File: src/rtl/per_bus_sequencer.sv
// Command-driven master for the openMSP430 peripheral bus: WRITE/READ/POLL/WAIT commands
// become registered single-cycle bus accesses, each answered by one response pulse.
module per_bus_sequencer #(
    parameter int unsigned POLL_TIMEOUT = 1024,
    parameter int unsigned POLL_GAP     = 4
) (
    input  logic        clk,
    input  logic        puc_rst,
    input  logic        cmd_valid,
    output logic        cmd_ready,
    input  logic [1:0]  cmd_op,
    input  logic [13:0] cmd_addr,
    input  logic [15:0] cmd_data,
    input  logic [15:0] cmd_mask,
    output logic        rsp_valid,
    output logic [15:0] rsp_data,
    output logic        rsp_err,
    output logic [13:0] per_addr,
    output logic        per_en,
    output logic [1:0]  per_wen,
    output logic [15:0] per_din,
    input  logic [15:0] per_dout,
    output logic        busy
);

    localparam logic [2:0] StIdle   = 3'd0;
    localparam logic [2:0] StAccess = 3'd1;
    localparam logic [2:0] StGap    = 3'd2;
    localparam logic [2:0] StWait   = 3'd3;
    localparam logic [2:0] StResp   = 3'd4;

    localparam logic [1:0] OpWrite = 2'b00;
    localparam logic [1:0] OpRead  = 2'b01;
    localparam logic [1:0] OpPoll  = 2'b10;
    localparam logic [1:0] OpWait  = 2'b11;

    localparam logic [16:0] TimeoutW = 17'(POLL_TIMEOUT);
    localparam logic [15:0] GapLoad  = (POLL_GAP == 0) ? 16'd0 : 16'(POLL_GAP - 1);

    logic [2:0]  state_q, state_d;
    logic [1:0]  op_q, op_d;
    logic [13:0] addr_q, addr_d;
    logic [15:0] data_q, data_d;
    logic [15:0] mask_q, mask_d;
    logic [15:0] cnt_q, cnt_d;
    logic [15:0] reads_q, reads_d;
    logic        rsp_valid_q, rsp_valid_d;
    logic [15:0] rsp_data_q, rsp_data_d;
    logic        rsp_err_q, rsp_err_d;
    logic        per_en_q, per_en_d;
    logic [13:0] per_addr_q, per_addr_d;
    logic [1:0]  per_wen_q, per_wen_d;
    logic [15:0] per_din_q, per_din_d;

    logic poll_match;
    logic poll_last;

    assign cmd_ready  = (state_q == StIdle) && !puc_rst;
    assign poll_match = ((per_dout & mask_q) == (data_q & mask_q));
    assign poll_last  = (({1'b0, reads_q} + 17'd1) >= TimeoutW);

    always_comb begin
        state_d    = state_q;
        op_d       = op_q;
        addr_d     = addr_q;
        data_d     = data_q;
        mask_d     = mask_q;
        cnt_d      = cnt_q;
        reads_d    = reads_q;
        rsp_data_d = rsp_data_q;
        rsp_err_d  = rsp_err_q;

        unique case (state_q)
            StIdle: begin
                if (cmd_valid && cmd_ready) begin
                    op_d    = cmd_op;
                    addr_d  = cmd_addr;
                    data_d  = cmd_data;
                    mask_d  = cmd_mask;
                    reads_d = 16'd0;
                    if (cmd_op == OpWait) begin
                        cnt_d   = cmd_data;
                        state_d = StWait;
                    end else begin
                        state_d = StAccess;
                    end
                end
            end
            StAccess: begin
                if (op_q == OpPoll) begin
                    reads_d = reads_q + 16'd1;
                    if (poll_match || poll_last) begin
                        state_d    = StResp;
                        rsp_data_d = per_dout;
                        rsp_err_d  = !poll_match;
                    end else if (POLL_GAP == 0) begin
                        state_d = StAccess;
                    end else begin
                        cnt_d   = GapLoad;
                        state_d = StGap;
                    end
                end else begin
                    state_d    = StResp;
                    rsp_err_d  = 1'b0;
                    rsp_data_d = (op_q == OpRead) ? per_dout : data_q;
                end
            end
            StGap: begin
                if (cnt_q == 16'd0) begin
                    state_d = StAccess;
                end else begin
                    cnt_d = cnt_q - 16'd1;
                end
            end
            StWait: begin
                if (cnt_q == 16'd0) begin
                    state_d    = StResp;
                    rsp_data_d = data_q;
                    rsp_err_d  = 1'b0;
                end else begin
                    cnt_d = cnt_q - 16'd1;
                end
            end
            StResp:  state_d = StIdle;
            default: state_d = StIdle;
        endcase

        // Bus outputs are registered, so they are derived from the next-state values.
        rsp_valid_d = (state_d == StResp);
        per_en_d    = (state_d == StAccess);
        per_addr_d  = per_en_d ? addr_d : 14'd0;
        per_wen_d   = (per_en_d && (op_d == OpWrite)) ? 2'b11 : 2'b00;
        per_din_d   = (per_en_d && (op_d == OpWrite)) ? data_d : 16'd0;
    end

    always_ff @(posedge clk) begin
        if (puc_rst) begin
            state_q     <= StIdle;
            op_q        <= 2'b00;
            addr_q      <= 14'd0;
            data_q      <= 16'd0;
            mask_q      <= 16'd0;
            cnt_q       <= 16'd0;
            reads_q     <= 16'd0;
            rsp_valid_q <= 1'b0;
            rsp_data_q  <= 16'd0;
            rsp_err_q   <= 1'b0;
            per_en_q    <= 1'b0;
            per_addr_q  <= 14'd0;
            per_wen_q   <= 2'b00;
            per_din_q   <= 16'd0;
        end else begin
            state_q     <= state_d;
            op_q        <= op_d;
            addr_q      <= addr_d;
            data_q      <= data_d;
            mask_q      <= mask_d;
            cnt_q       <= cnt_d;
            reads_q     <= reads_d;
            rsp_valid_q <= rsp_valid_d;
            rsp_data_q  <= rsp_data_d;
            rsp_err_q   <= rsp_err_d;
            per_en_q    <= per_en_d;
            per_addr_q  <= per_addr_d;
            per_wen_q   <= per_wen_d;
            per_din_q   <= per_din_d;
        end
    end

    assign rsp_valid = rsp_valid_q;
    assign rsp_data  = rsp_data_q;
    assign rsp_err   = rsp_err_q;
    assign per_en    = per_en_q;
    assign per_addr  = per_addr_q;
    assign per_wen   = per_wen_q;
    assign per_din   = per_din_q;
    assign busy      = (state_q != StIdle);

endmodule
File: config.mk
export PLATFORM = asap7
export DESIGN_NAME = per_bus_sequencer
export DESIGN_NICKNAME = d
export VERILOG_FILES = /design/src/rtl/per_bus_sequencer.sv
export SDC_FILE = /design/constraint.sdc
export NUM_CORES = 1
export LEC_CHECK = 0
export BUFFER_PORTS_ARGS = -buffer_cell BUFx2_ASAP7_75t_R
export CORE_ASPECT_RATIO = 1.75
export CORE_MARGIN = 1
export CORE_UTILIZATION = 52
export CORNER = TC
export DETAILED_ROUTE_END_ITERATION = 16
export PLACE_DENSITY_LB_ADDON = 0.3
export SYNTH_ARGS = -nofsm -noshare
export SYNTH_HDL_FRONTEND = slang
export SYNTH_SLANG_ARGS = --single-unit
File: constraint.sdc
# times in ps, capacitances in fF
create_clock -name clk -period 350 [get_ports clk]
set_input_delay 70 -clock clk [delete_from_list [all_inputs] [get_ports clk]]
set_output_delay 70 -clock clk [all_outputs]
set_load 5 [all_outputs]
After elaboration in Yosys (flattened, before gate mapping)
Index checks and enable logic that the tools add are counted.
{"block": "op_classes", "n_addsub": 3, "magnitude_cmp": 1, "eq_ne": 16, "mux": 32, "bitwise_logic": 4, "n_reduce_logical": 20}
{"operator": "16-bit two-way mux", "count": 13}
{"operator": "16-bit case mux with 2 select lines", "count": 2}
{"operator": "16-bit case mux with 3 select lines", "count": 1}
{"operator": "16-bit AND", "count": 2}
{"operator": "14-bit two-way mux", "count": 2}
{"operator": "16-bit by 1-bit adder with 17-bit output (second input constant)", "count": 1}
{"operator": "17-bit by 11-bit greater-or-equal comparator with 1-bit output (second input constant)", "count": 1}
{"operator": "16-bit by 1-bit adder with 16-bit output (second input constant)", "count": 1}
{"operator": "16-bit == test", "count": 1}
{"operator": "16-bit zero test", "count": 1}
{"operator": "16-bit by 1-bit subtractor with 16-bit output (second input constant)", "count": 1}
{"operator": "3-bit two-way mux", "count": 5}
{"operator": "3-bit case mux with 4 select lines", "count": 1}
{"operator": "2-bit two-way mux", "count": 4}
{"operator": "2-bit inequality test (second input constant)", "count": 4}
{"operator": "3-bit by 1-bit == test with 1-bit output (second input constant)", "count": 2}
{"operator": "3-bit by 2-bit == test with 1-bit output (second input constant)", "count": 2}
{"operator": "3-bit AND reduction", "count": 2}
{"operator": "6-bit AND reduction", "count": 1}
{"operator": "3-bit nonzero test", "count": 2}
{"operator": "2-bit OR reduction", "count": 3}
{"operator": "2-bit == test (second input constant)", "count": 2}
{"operator": "2-bit by 1-bit inequality test with 1-bit output (second input constant)", "count": 2}
{"operator": "2-bit nonzero test", "count": 2}
{"operator": "other kinds (12)", "count": 18}
{"block": "totals", "ff_bits": 134, "input_bits": 67, "output_inout_bits": 53, "elab_cells": 90}

Longest topological paths before layout
Gate-level depths: netlist of run 1.
{"block": "logic_depth", "depth_word": 10, "depth_mapped": 10, "depth_no_buf": 7}

Worst setup path after synthesis of run 1
No wires, ideal clock.
{"block": "synth_timing", "kind": "input port to flip-flop", "from": "input port per_dout[10]", "to": "register per_din_q[0] (netlist: per_din[0])", "setup_ps": 20.4, "arrival_ps": 320.7, "required_time_ps": 329.6, "slack_ps": 8.9, "path_stages": 9, "path_buffers": 3, "cell_sequence": "XNOR2x2 -> AO22x1 -> OR4x1 -> OA21x2 -> BUFx6f -> OR4x1 -> BUFx6f -> BUFx12f -> NOR2x2"}
{"block": "synth_between", "elab_chain_len": 10}
{"item": "start: declaration", "line": "22", "text": "input logic [15:0] per_dout,"}
{"item": "16-bit AND", "line": "59", "text": "assign poll_match = ((per_dout & mask_q) == (data_q & mask_q));"}
{"item": "16-bit == test", "line": "59"}
{"item": "1-bit logical OR", "line": "92", "text": "if (poll_match || poll_last) begin"}
{"item": "3-bit two-way mux", "line": "92"}
{"item": "3-bit two-way mux", "line": "90", "text": "if (op_q == OpPoll) begin"}
{"item": "3-bit case mux with 4 select lines", "line": "73", "text": "unique case (state_q)"}
{"item": "3-bit by 1-bit == test with 1-bit output", "line": "130", "text": "per_en_d = (state_d == StAccess);"}
{"item": "1-bit logical AND", "line": "133", "text": "per_din_d = (per_en_d && (op_d == OpWrite)) ? data_d : 16'd0;"}
{"item": "1-bit inverter (no source line)"}
{"item": "2-bit OR reduction (no source line)"}
{"item": "end signal: assignment", "line": "166", "text": "per_din_q <= per_din_d;"}
{"item": "end: declaration", "line": "53", "text": "logic [15:0] per_din_q, per_din_d;"}
No other way between the ends.
A chain may end at the register's enable or synchronous reset.

Worst setup path in the final report of run 1
{"block": "layout_timing", "from": "register reads_q[14]", "to": "register rsp_data_q[5] (netlist: rsp_data[5])"}
{"block": "layout_between", "elab_chain_len": 5}
{"item": "start: declaration", "line": "46", "text": "logic [15:0] reads_q, reads_d;"}
{"item": "start signal: assignment", "line": "159", "text": "reads_q <= reads_d;"}
{"item": "16-bit by 1-bit adder with 17-bit output", "line": "60", "text": "assign poll_last = (({1'b0, reads_q} + 17'd1) >= TimeoutW);"}
{"item": "17-bit by 11-bit greater-or-equal comparator with 1-bit output", "line": "60"}
{"item": "1-bit logical OR", "line": "92"}
{"item": "3-bit inequality test (no source line)"}
{"item": "3-bit AND reduction (no source line)"}
{"item": "end signal: assignment", "line": "161", "text": "rsp_data_q <= rsp_data_d;"}
{"item": "end: declaration", "line": "48", "text": "logic [15:0] rsp_data_q, rsp_data_d;"}
No other way between the ends.

==> impl_metrics.yaml, run 1 <==
routing:
  viasPerCell: 6.80
  drt_first_pass_iters: 4
  avgRoutedWirePerCell_um: 2.15
  finalWirelength_mm: 2.06
  dr_wl_m3_mm: 1.19
  vias: 6499
  drc_errors: 0
  ant_nets: 0
  drt-m2-wl_um: 644
  wl_m4_um: 138
  drtIter0Drc: 107
clock_tree:
  clkTransAtPathRegs_ps: 15
  holdBufCountCts: 0
  clockRootBuffer: "BUFx4"
  h-tree-depth: 4
  cts_tree: "built"
  cts_sinks: 132
  clk_latency_ps: 85
  clk_path_buf_depth: 2
  cts_buffers: 17
logic_synthesis:
  yosys_warnings: 1
  synth_commonest_cells: "DFFHQNx1, INVx1, NAND2x1, NOR2x1, OA21x2"
  syn_nets: 732
  synth_area_um2: 92.4
  synth-seq-cells: 132
  synth_compound_area_share_pct: 24.9
  yosysTopAreaCellShare_pct: 41.7
  yosys.cell_count.top_type: "DFFHQNx1"
  synth_comb_area_leader: "compound AO/OA/AOI/OAI gates"
  synth_largest_area_cell: "DFFHQNx1"
  synth_cell_types: 43
  synth-seq-area-share_pct: 41.7
  yosys.area_share.simple_pct: 18.8
  synth-xor-area-share_pct: 5.55
  yosys-top-cells-area: "DFFHQNx1, AOI211x1, OA211x2, NAND2x1, OA21x2"
  synthCells: 665
  postSynthAreaPerCell_um2: 0.139
  async_flop_share_pct: 0
  synthFlopType: "DFFHQNx1"
  synth-adder-area-share_pct: 0
timing:
  finalSetupViolations: 0
  worst_pin_slew_ps: 143
  clock_skew_ps: 7.03
  whs_ps: 9.41
  max_freq_mhz: 2920
  period_share_pct: 97.7
  slew_headroom_pct: 55.4
  setup_tns_ps: 0
  grt_setup_unrepaired: "no"
  finalHoldViolCount: 0
  slew_violations: 0
  period_minus_slack_ps: 342
final_layout:
  area_delta_synth_final_pct: 21.2
  drive_above_1_share_pct: 43.7
  final_nets: 881
  antenna-diode-count: 0
die:
  pin_count: 120
  dieHeight_um: 19.6
  die_x_um: 12.1
  die_area_um2: 237
  core_area_um2: 176
  start_util_pct: 52.4
  fp-row-count: 65
global_routing:
  grt_overflow: 0
  grt_pass1_wl_mm: 3.21
  grt_max_degree: 57
  grt_use_total_pct: 10.6
  grt_pass1_vias: 6597
setup_path:
  crit_chain: "AND4x1 > AND5x1 > AND4x1 > OA21x2 > BUFx6f > NOR2x2 > BUFx6f > AOI211x1"
  crit_family: "simple AND/OR/NAND/NOR gates"
  path_buf_inv: 2
  cp.arrival_ps: 404
  path_class: "register to register"
  r2r_setup_slack_ps: 8
  cp-end-kind: "register"
  required_ps: 412
  cp-start-kind: "register"
  crit_fanout: 18
  slowest_stage: "DFFHQNx1"
  cp_slowest_stage_delay_ps: 62
run_status:
  status: "finished, final reports clean"
placed_design:
  io_buffer_count: 119
  dp_hpwl_mm: 1.57
  gp_congestion: 0.571
hold_path:
  holdCritPathClass: "input pin to register"
power_and_ir_drop:
  ir_drop_mv: 5.80
  p_leak_nw: 103
  cellPowerDensity_nw_per_um2: 12900
run:
  cap_violations: 0
==> layout by cell type, fill, tap and decap left out, types with 2 or more instances in the layout <==
master and count:
OR3x1 12, AND2x2 14, OR5x1 3, INVx3 2, OAI22x1 2, AOI221x1 2
INVx5 4, OR4x1 14, BUFx3 49, OR2x2 4, AOI21x1 5, AND5x1 3
XOR2x2 8, NOR2x2 10, AND3x4 2, NOR2x1 42, XNOR2x2 24, OAI21x1 12
AND4x1 4, NAND2x1 46, BUFx24 2, BUFx2 120, BUFx10 22, AO21x1 24
BUFx6f 7, AO221x1 3, OA222x2 5, AOI211x1 26, AND3x1 16, AND4x2 4
DFFHQNx1 132, INVx1 88, OA211x2 37, AO22x1 28, OA21x2 39
==> layout make-up <==
type	instances	area, µm²
fill	900	64.3
multi-input combinational	396	45.5
sequential	132	38.5
timing repair buffer	175	14.0
clock buffer	26	5.54
inverter	92	4.14
tap	130	3.79
clock inverter	5	0.525
==> state kept, by name, summed over array words and instances (netlist names) <==
register  cells
addr_q       14
state_q       3
per_din      16
op_q          2
per_en        1
mask_q       16
rsp_err       1
cnt_q        16
per_addr     14
per_wen       1
reads_q      16
data_q       16
rsp_data     16
==> power by group <==
part           leakage, nW  internal [W]  switching, W
clock network         9.04      0.000339      0.000191
registers             29.3      0.000509     0.0000219
logic                 64.4      0.000185      0.000198
total                  103       0.00103      0.000411
==> final timing paths <==
| path | cells after the start | from | endpoint |
|---|---|---|---|
| hold reg to reg | 2 | mask_q[13] | mask_q[13] |
| setup reg to reg | 8 | reads_q[14] | rsp_data[5] |
| hold / removal | 2 | cmd_mask[0] | mask_q[0] |
| setup / recovery | 8 | reads_q[14] | rsp_data[5] |
==> per-stage QoR <==
step                total power, W  area [µm²]  utilization (%)  cells  setup slack, ps
floorplan                 0.000846        92.4                -    665             8.93
global placement          0.000919         106             59.9    921             14.1
detailed placement        0.000924         106             59.9    921             13.5
CTS                        0.00145         112             63.5    955             9.46
global route               0.00147         112             63.5    956            0.562
finish                     0.00144         112             63.5    956             7.94
==> worst register-to-register path: cells and delay by family, from the launching register on <==
family | cells | stage delay [ps]
flops | 1 | 62
simple gates | 4 | 146
buf+inv | 2 | 55
compound gates | 2 | 58
==> metal layers <==
layer	track usage [%]	share of wire, %	vias to the layer above
M3	25.7	58	320
M1	-	-	2572
M5	3.72	4.0	0
M6	0	0	0
M7	0	0	-
M2	18.5	31	3528
M4	2.82	6.7	79
==> cells by family after synthesis <==
group / after synthesis
buffers and inverters: 137
XOR/XNOR: 32
AO/OA/AOI/OAI: 186
flip-flops: 132
AND/OR/NAND/NOR: 178
==> timing repair <==
item	CTS	global route
setup buffers	3	1
setup endpoints to repair	1	3
resized for setup	0	0
No activity file was read; power rests on OpenSTA's default activity.
==> run 2: changes to the inputs <==
BUFFER_PORTS_ARGS = unset   (was -buffer_cell BUFx2_ASAP7_75t_R)
CORE_UTILIZATION = 57   (was 52)
DONT_BUFFER_PORTS = 1   (was unset)
==> run 2 against run 1 <==
Against the previous run:
- worst setup slack gained 2.4 ps
- highest routed layer unchanged
- fmax is 0.70% higher
- combinational power down 11%
- critical path depth is 1 lower
- largest power group is now registers
- hold slack worse by 1.4 ps
- cell area is 6.6% lower
==> impl_metrics.yaml, run 2 (same netlist as run 1, synthesis figures left out) <==
routing:
  ant_nets: 0
  viasPerCell: 7.24
  finalWirelength_mm: 1.98
  drc_errors: 0
  avgRoutedWirePerCell_um: 2.31
  vias: 6201
  drtIter0Drc: 124
  drt_first_pass_iters: 4
global_routing:
  grt_overflow: 0
  grt_max_degree: 47
  grt_use_total_pct: 10.9
  grt_pass1_vias: 5869
  grt_pass1_wl_mm: 2.99
final_layout:
  final_nets: 786
  final_area_um2: 105
  final_common_cell: "DFFHQNx1"
  drive_above_1_share_pct: 36.5
  most-common-layout-cells: "DFFHQNx1, INVx1, NAND2x1"
  antenna-diode-count: 0
  stdcell_count: 856
  num-fill-cells: 766
  area_delta_synth_final_pct: 13.1
setup_path:
  cp_slowest_stage_delay_ps: 63
  crit_chain: "XNOR2x2 > AO22x1 > OR4x1 > OA21x2 > BUFx4f > OR3x1 > OA211x2"
  crit_fanout: 17
  cp-start-kind: "register"
  required_ps: 426
  cp.arrival_ps: 415
  slowest_stage: "DFFHQNx1"
  cp-end-kind: "register"
  path_class: "register to register"
power_and_ir_drop:
  ir_drop_mv: 7.78
  cellPowerDensity_nw_per_um2: 13400
  p_leak_nw: 91.6
hold_path:
  holdCritPathClass: "input pin to register"
clock_tree:
  clkTransAtPathRegs_ps: 16
  cts_sinks: 132
  clk_latency_ps: 84
  cts_tree: "built"
  postCtsSetupBuffers: 0
  cts_buffers: 17
  clk_path_buf_depth: 2
  clockRootBuffer: "BUFx4"
  h-tree-depth: 4
placed_design:
  gp_congestion: 0.564
  dp_hpwl_mm: 1.45
  dp_cells: 783
  pre_cts_slack_ps: 10.6
  placed_cell_area_um2: 95.3
  io_buffer_count: 0
die:
  die_area_um2: 219
  fp-row-count: 62
  dieHeight_um: 18.8
  pin_count: 120
  die_x_um: 11.6
  core_area_um2: 160
  start_util_pct: 57.8
timing:
  whs_ps: 7.96
  clock_skew_ps: 5.66
  period_minus_slack_ps: 340
  finalHoldViolCount: 0
  max_freq_mhz: 2940
  grt_setup_unrepaired: "no"
  slew_headroom_pct: 58.6
  slew_violations: 0
  worst_pin_slew_ps: 132
  fin_ws_ps: 10.3
  finalSetupViolations: 0
  setup_tns_ps: 0
  period_share_pct: 97.0
run:
  cap_violations: 0
run_status:
  status: "finished, final reports clean"
-- run 2: cell count changes in the layout (fill, tap and decap cells not counted), sizes merged --
cell	delta
BUF	-95
INV	+1
-- run 2: path summary, 6_finish.rpt --
path,from,cells past startpoint,slack (ps),to
max,data_q[14],7,10,cnt_q[15]
min,cmd_data[8],3,8,data_q[8]
max reg2reg,data_q[14],7,10,cnt_q[15]
min reg2reg,mask_q[12],2,64,mask_q[12]
-- run 2: routing by layer --
metal / GRT usage, % / up-vias / routed length [µm]
M6: 0 / 0 / 0
M1: - / 2383 / -
M3: 24.5 / 362 / 1090
M5: 5.08 / 0 / 120
M7: 0 / - / 0
M4: 4.37 / 94 / 191
M2: 18.7 / 3362 / 577
-- run 2: timing repair --
item | CTS | global route
endpoints found under the hold margin | 79 | 12
endpoints found under the setup margin | 0 | 1
hold buffers | 33 | 8
-- run 2: area by class of cell --
type                       instances  area (µm²)  share of cell area (%)
sequential                       132        38.5                    36.8
multi-input combinational        396        45.5                    43.5
clock buffer                      26        5.60                    5.35
timing repair buffer              80        6.65                    6.36
clock inverter                     6       0.539                   0.516
tap                              124        3.62                    3.46
inverter                          92        4.14                    3.96
-- run 2: worst max-delay path: cells and delay by family, from the launching register on --
family,cells,cell delay [ps]
compound gates,3,103
simple gates,2,83
flops,1,63
xor+xnor,1,43
buf+inv,1,33
-- run 2: stage by stage --
stage / utilization, % / power (W)
after global routing: 65.3 / 0.00143
after floorplan: - / 0.000846
after CTS: 65.0 / 0.00140
final: 65.3 / 0.00140
after detailed placement: 59.6 / 0.000871
after global placement: 59.6 / 0.000868
-- run 2: power by group --
part | switching [W] | internal (W)
combinational | 0.000183 | 0.000157
sequential | 0.0000230 | 0.000509
clock | 0.000189 | 0.000342
total | 0.000396 | 0.00101
==> run 3: changes to the inputs <==
CORE_UTILIZATION = 59   (was 57)
CTS_BUF_LIST = BUFx8_ASAP7_75t_R   (was unset)
==> run 3 against run 2 <==
Against the previous run:
- sequential cell count unchanged
- clock-buffer cell count shrank 9
- hold slack better by 2.9 ps
- cell area down 4.6%
- critical path type unchanged
- largest power group unchanged
==> impl_metrics.yaml, run 3 (same netlist as run 1, synthesis figures left out) <==
run_status:
  status: "finished, final reports clean"
routing:
  drt_first_pass_iters: 4
  routed.top_layer: "M5"
  viasPerCell: 7.31
  vias: 5962
  dr_wl_m3_mm: 1.03
  ant_nets: 0
  drt-m2-wl_um: 589
  wl_m4_um: 172
  avgRoutedWirePerCell_um: 2.35
  drc_errors: 0
  drtIter0Drc: 112
  finalWirelength_mm: 1.92
die:
  start_util_pct: 59.7
  fp-row-count: 61
  die_x_um: 11.5
  dieHeight_um: 18.6
  pin_count: 120
  die_area_um2: 213
  core_area_um2: 155
power_and_ir_drop:
  netSwitchingFraction_pct: 31.9
  cellPowerDensity_nw_per_um2: 12400
  p_int_w: 0.000845
  clkPwrFrac_pct: 30.7
  ir_drop_mv: 4.58
  power.total_w: 0.00124
  p_leak_nw: 85.5
  power_switching_w: 0.000396
  pwr-share-comb_pct: 26.6
  p_seq_share_pct: 42.6
setup_path:
  path_buf_inv: 1
  cp_slowest_stage_delay_ps: 66
  cp.arrival_ps: 400
  crit_family: "compound AO/OA/AOI/OAI gates"
  crit_start: "data_q[12]"
  crit_chain: "XNOR2x2 > AO22x1 > OR4x1 > OA21x2 > BUFx3 > OR3x1 > OA211x2"
  cp-end-kind: "register"
  cp-start-kind: "register"
  crit_fanout: 17
  reg2reg_from: "data_q[12]"
  slowest_stage: "DFFHQNx1"
  required_ps: 407
  path_class: "register to register"
clock_tree:
  clk_latency_ps: 63
  cts_sinks: 132
  cts_buffers: 17
  postCtsSetupBuffers: 0
  holdBufCountCts: 0
  clk_path_buf_depth: 2
  cts.repair.resized: 0
  clockRootBuffer: "BUFx8"
  cts_tree: "built"
  clkTransAtPathRegs_ps: 18
  h-tree-depth: 4
timing:
  slew_violations: 0
  fin_ws_ps: 7.03
  period_minus_slack_ps: 343
  worst_pin_slew_ps: 141
  clock_skew_ps: 5.18
  grt_setup_unrepaired: "no"
  slew_headroom_pct: 55.8
  finalSetupViolations: 0
  max_freq_mhz: 2920
  setup_tns_ps: 0
  finalHoldViolCount: 0
  period_share_pct: 98.0
placed_design:
  pre_cts_slack_ps: 12.0
  gp_congestion: 0.546
  dp_hpwl_mm: 1.46
  io_buffer_count: 0
  placed_cell_area_um2: 95.4
final_layout:
  drive_above_1_share_pct: 32.9
  final_nets: 748
  most-common-layout-cells: "DFFHQNx1, INVx1, NAND2x1"
  antenna-diode-count: 0
  final_area_um2: 99.8
  num-fill-cells: 764
  area_delta_synth_final_pct: 7.95
  multi_input_area_um2: 45.5
  final_common_cell: "DFFHQNx1"
  regArea_um2: 38.5
global_routing:
  grt_pass1_vias: 5831
  grt_max_degree: 59
  grt_overflow: 0
  grt_pass1_wl_mm: 2.91
  grt_use_total_pct: 10.9
hold_path:
  holdCritPathClass: "input pin to register"
  worstHoldStart: "cmd_mask[7]"
run:
  cap_violations: 0
## run 3: worst paths after layout
kind | endpoint | slack, ps | cells after the start
worst max register to register | cnt_q[15] | 7 | 7
worst max-delay path | cnt_q[15] | 7 | 7
worst min register to register | mask_q[5] | 64 | 2
worst min-delay path | mask_q[7] | 11 | 1
## run 3: worst register-to-register path, stage delays in order, from the launching register on
cell and delay (ps):
DFFHQNx1 66, XNOR2x2 44, AO22x1 28, OR4x1 51, OA21x2 38, BUFx3 37, OR3x1 39, OA211x2 35
## run 3: area by class of cell
cell class | instances | area share [%]
Multi-Input combinational cell | 396 | 45.6
Timing Repair Buffer | 42 | 3.74
Clock buffer | 17 | 2.98
Tap cell | 122 | 3.57
Clock inverter | 15 | 1.34
Sequential cell | 132 | 38.6
Inverter | 92 | 4.15
## run 3: power groups by stage
stage	sequential, W	clock, W	combinational (W)
3_5_place_dp	0.000545	0	0.000329
4_1_cts	0.000530	0.000383	0.000330
2_1_floorplan	0.000543	0	0.000303
6_report	0.000529	0.000381	0.000331
3_3_place_gp	0.000545	0	0.000323
5_1_grt	0.000531	0.000397	0.000342
## run 3: per-stage QoR
step                hold slack [ps]  utilization [%]  instances
global placement               63.1             61.7        784
finish                         10.9             64.5        816
floorplan                      61.3                -        665
detailed placement             63.6             61.7        784
CTS                            7.99             64.5        816
global route                   7.98             64.5        816
## run 3: metal layers
metal	track usage (%)	up-vias
M4	3.91	106
M3	24.6	363
M6	0	0
M5	5.50	0
M1	-	2307
M2	18.8	3186
M7	0	-
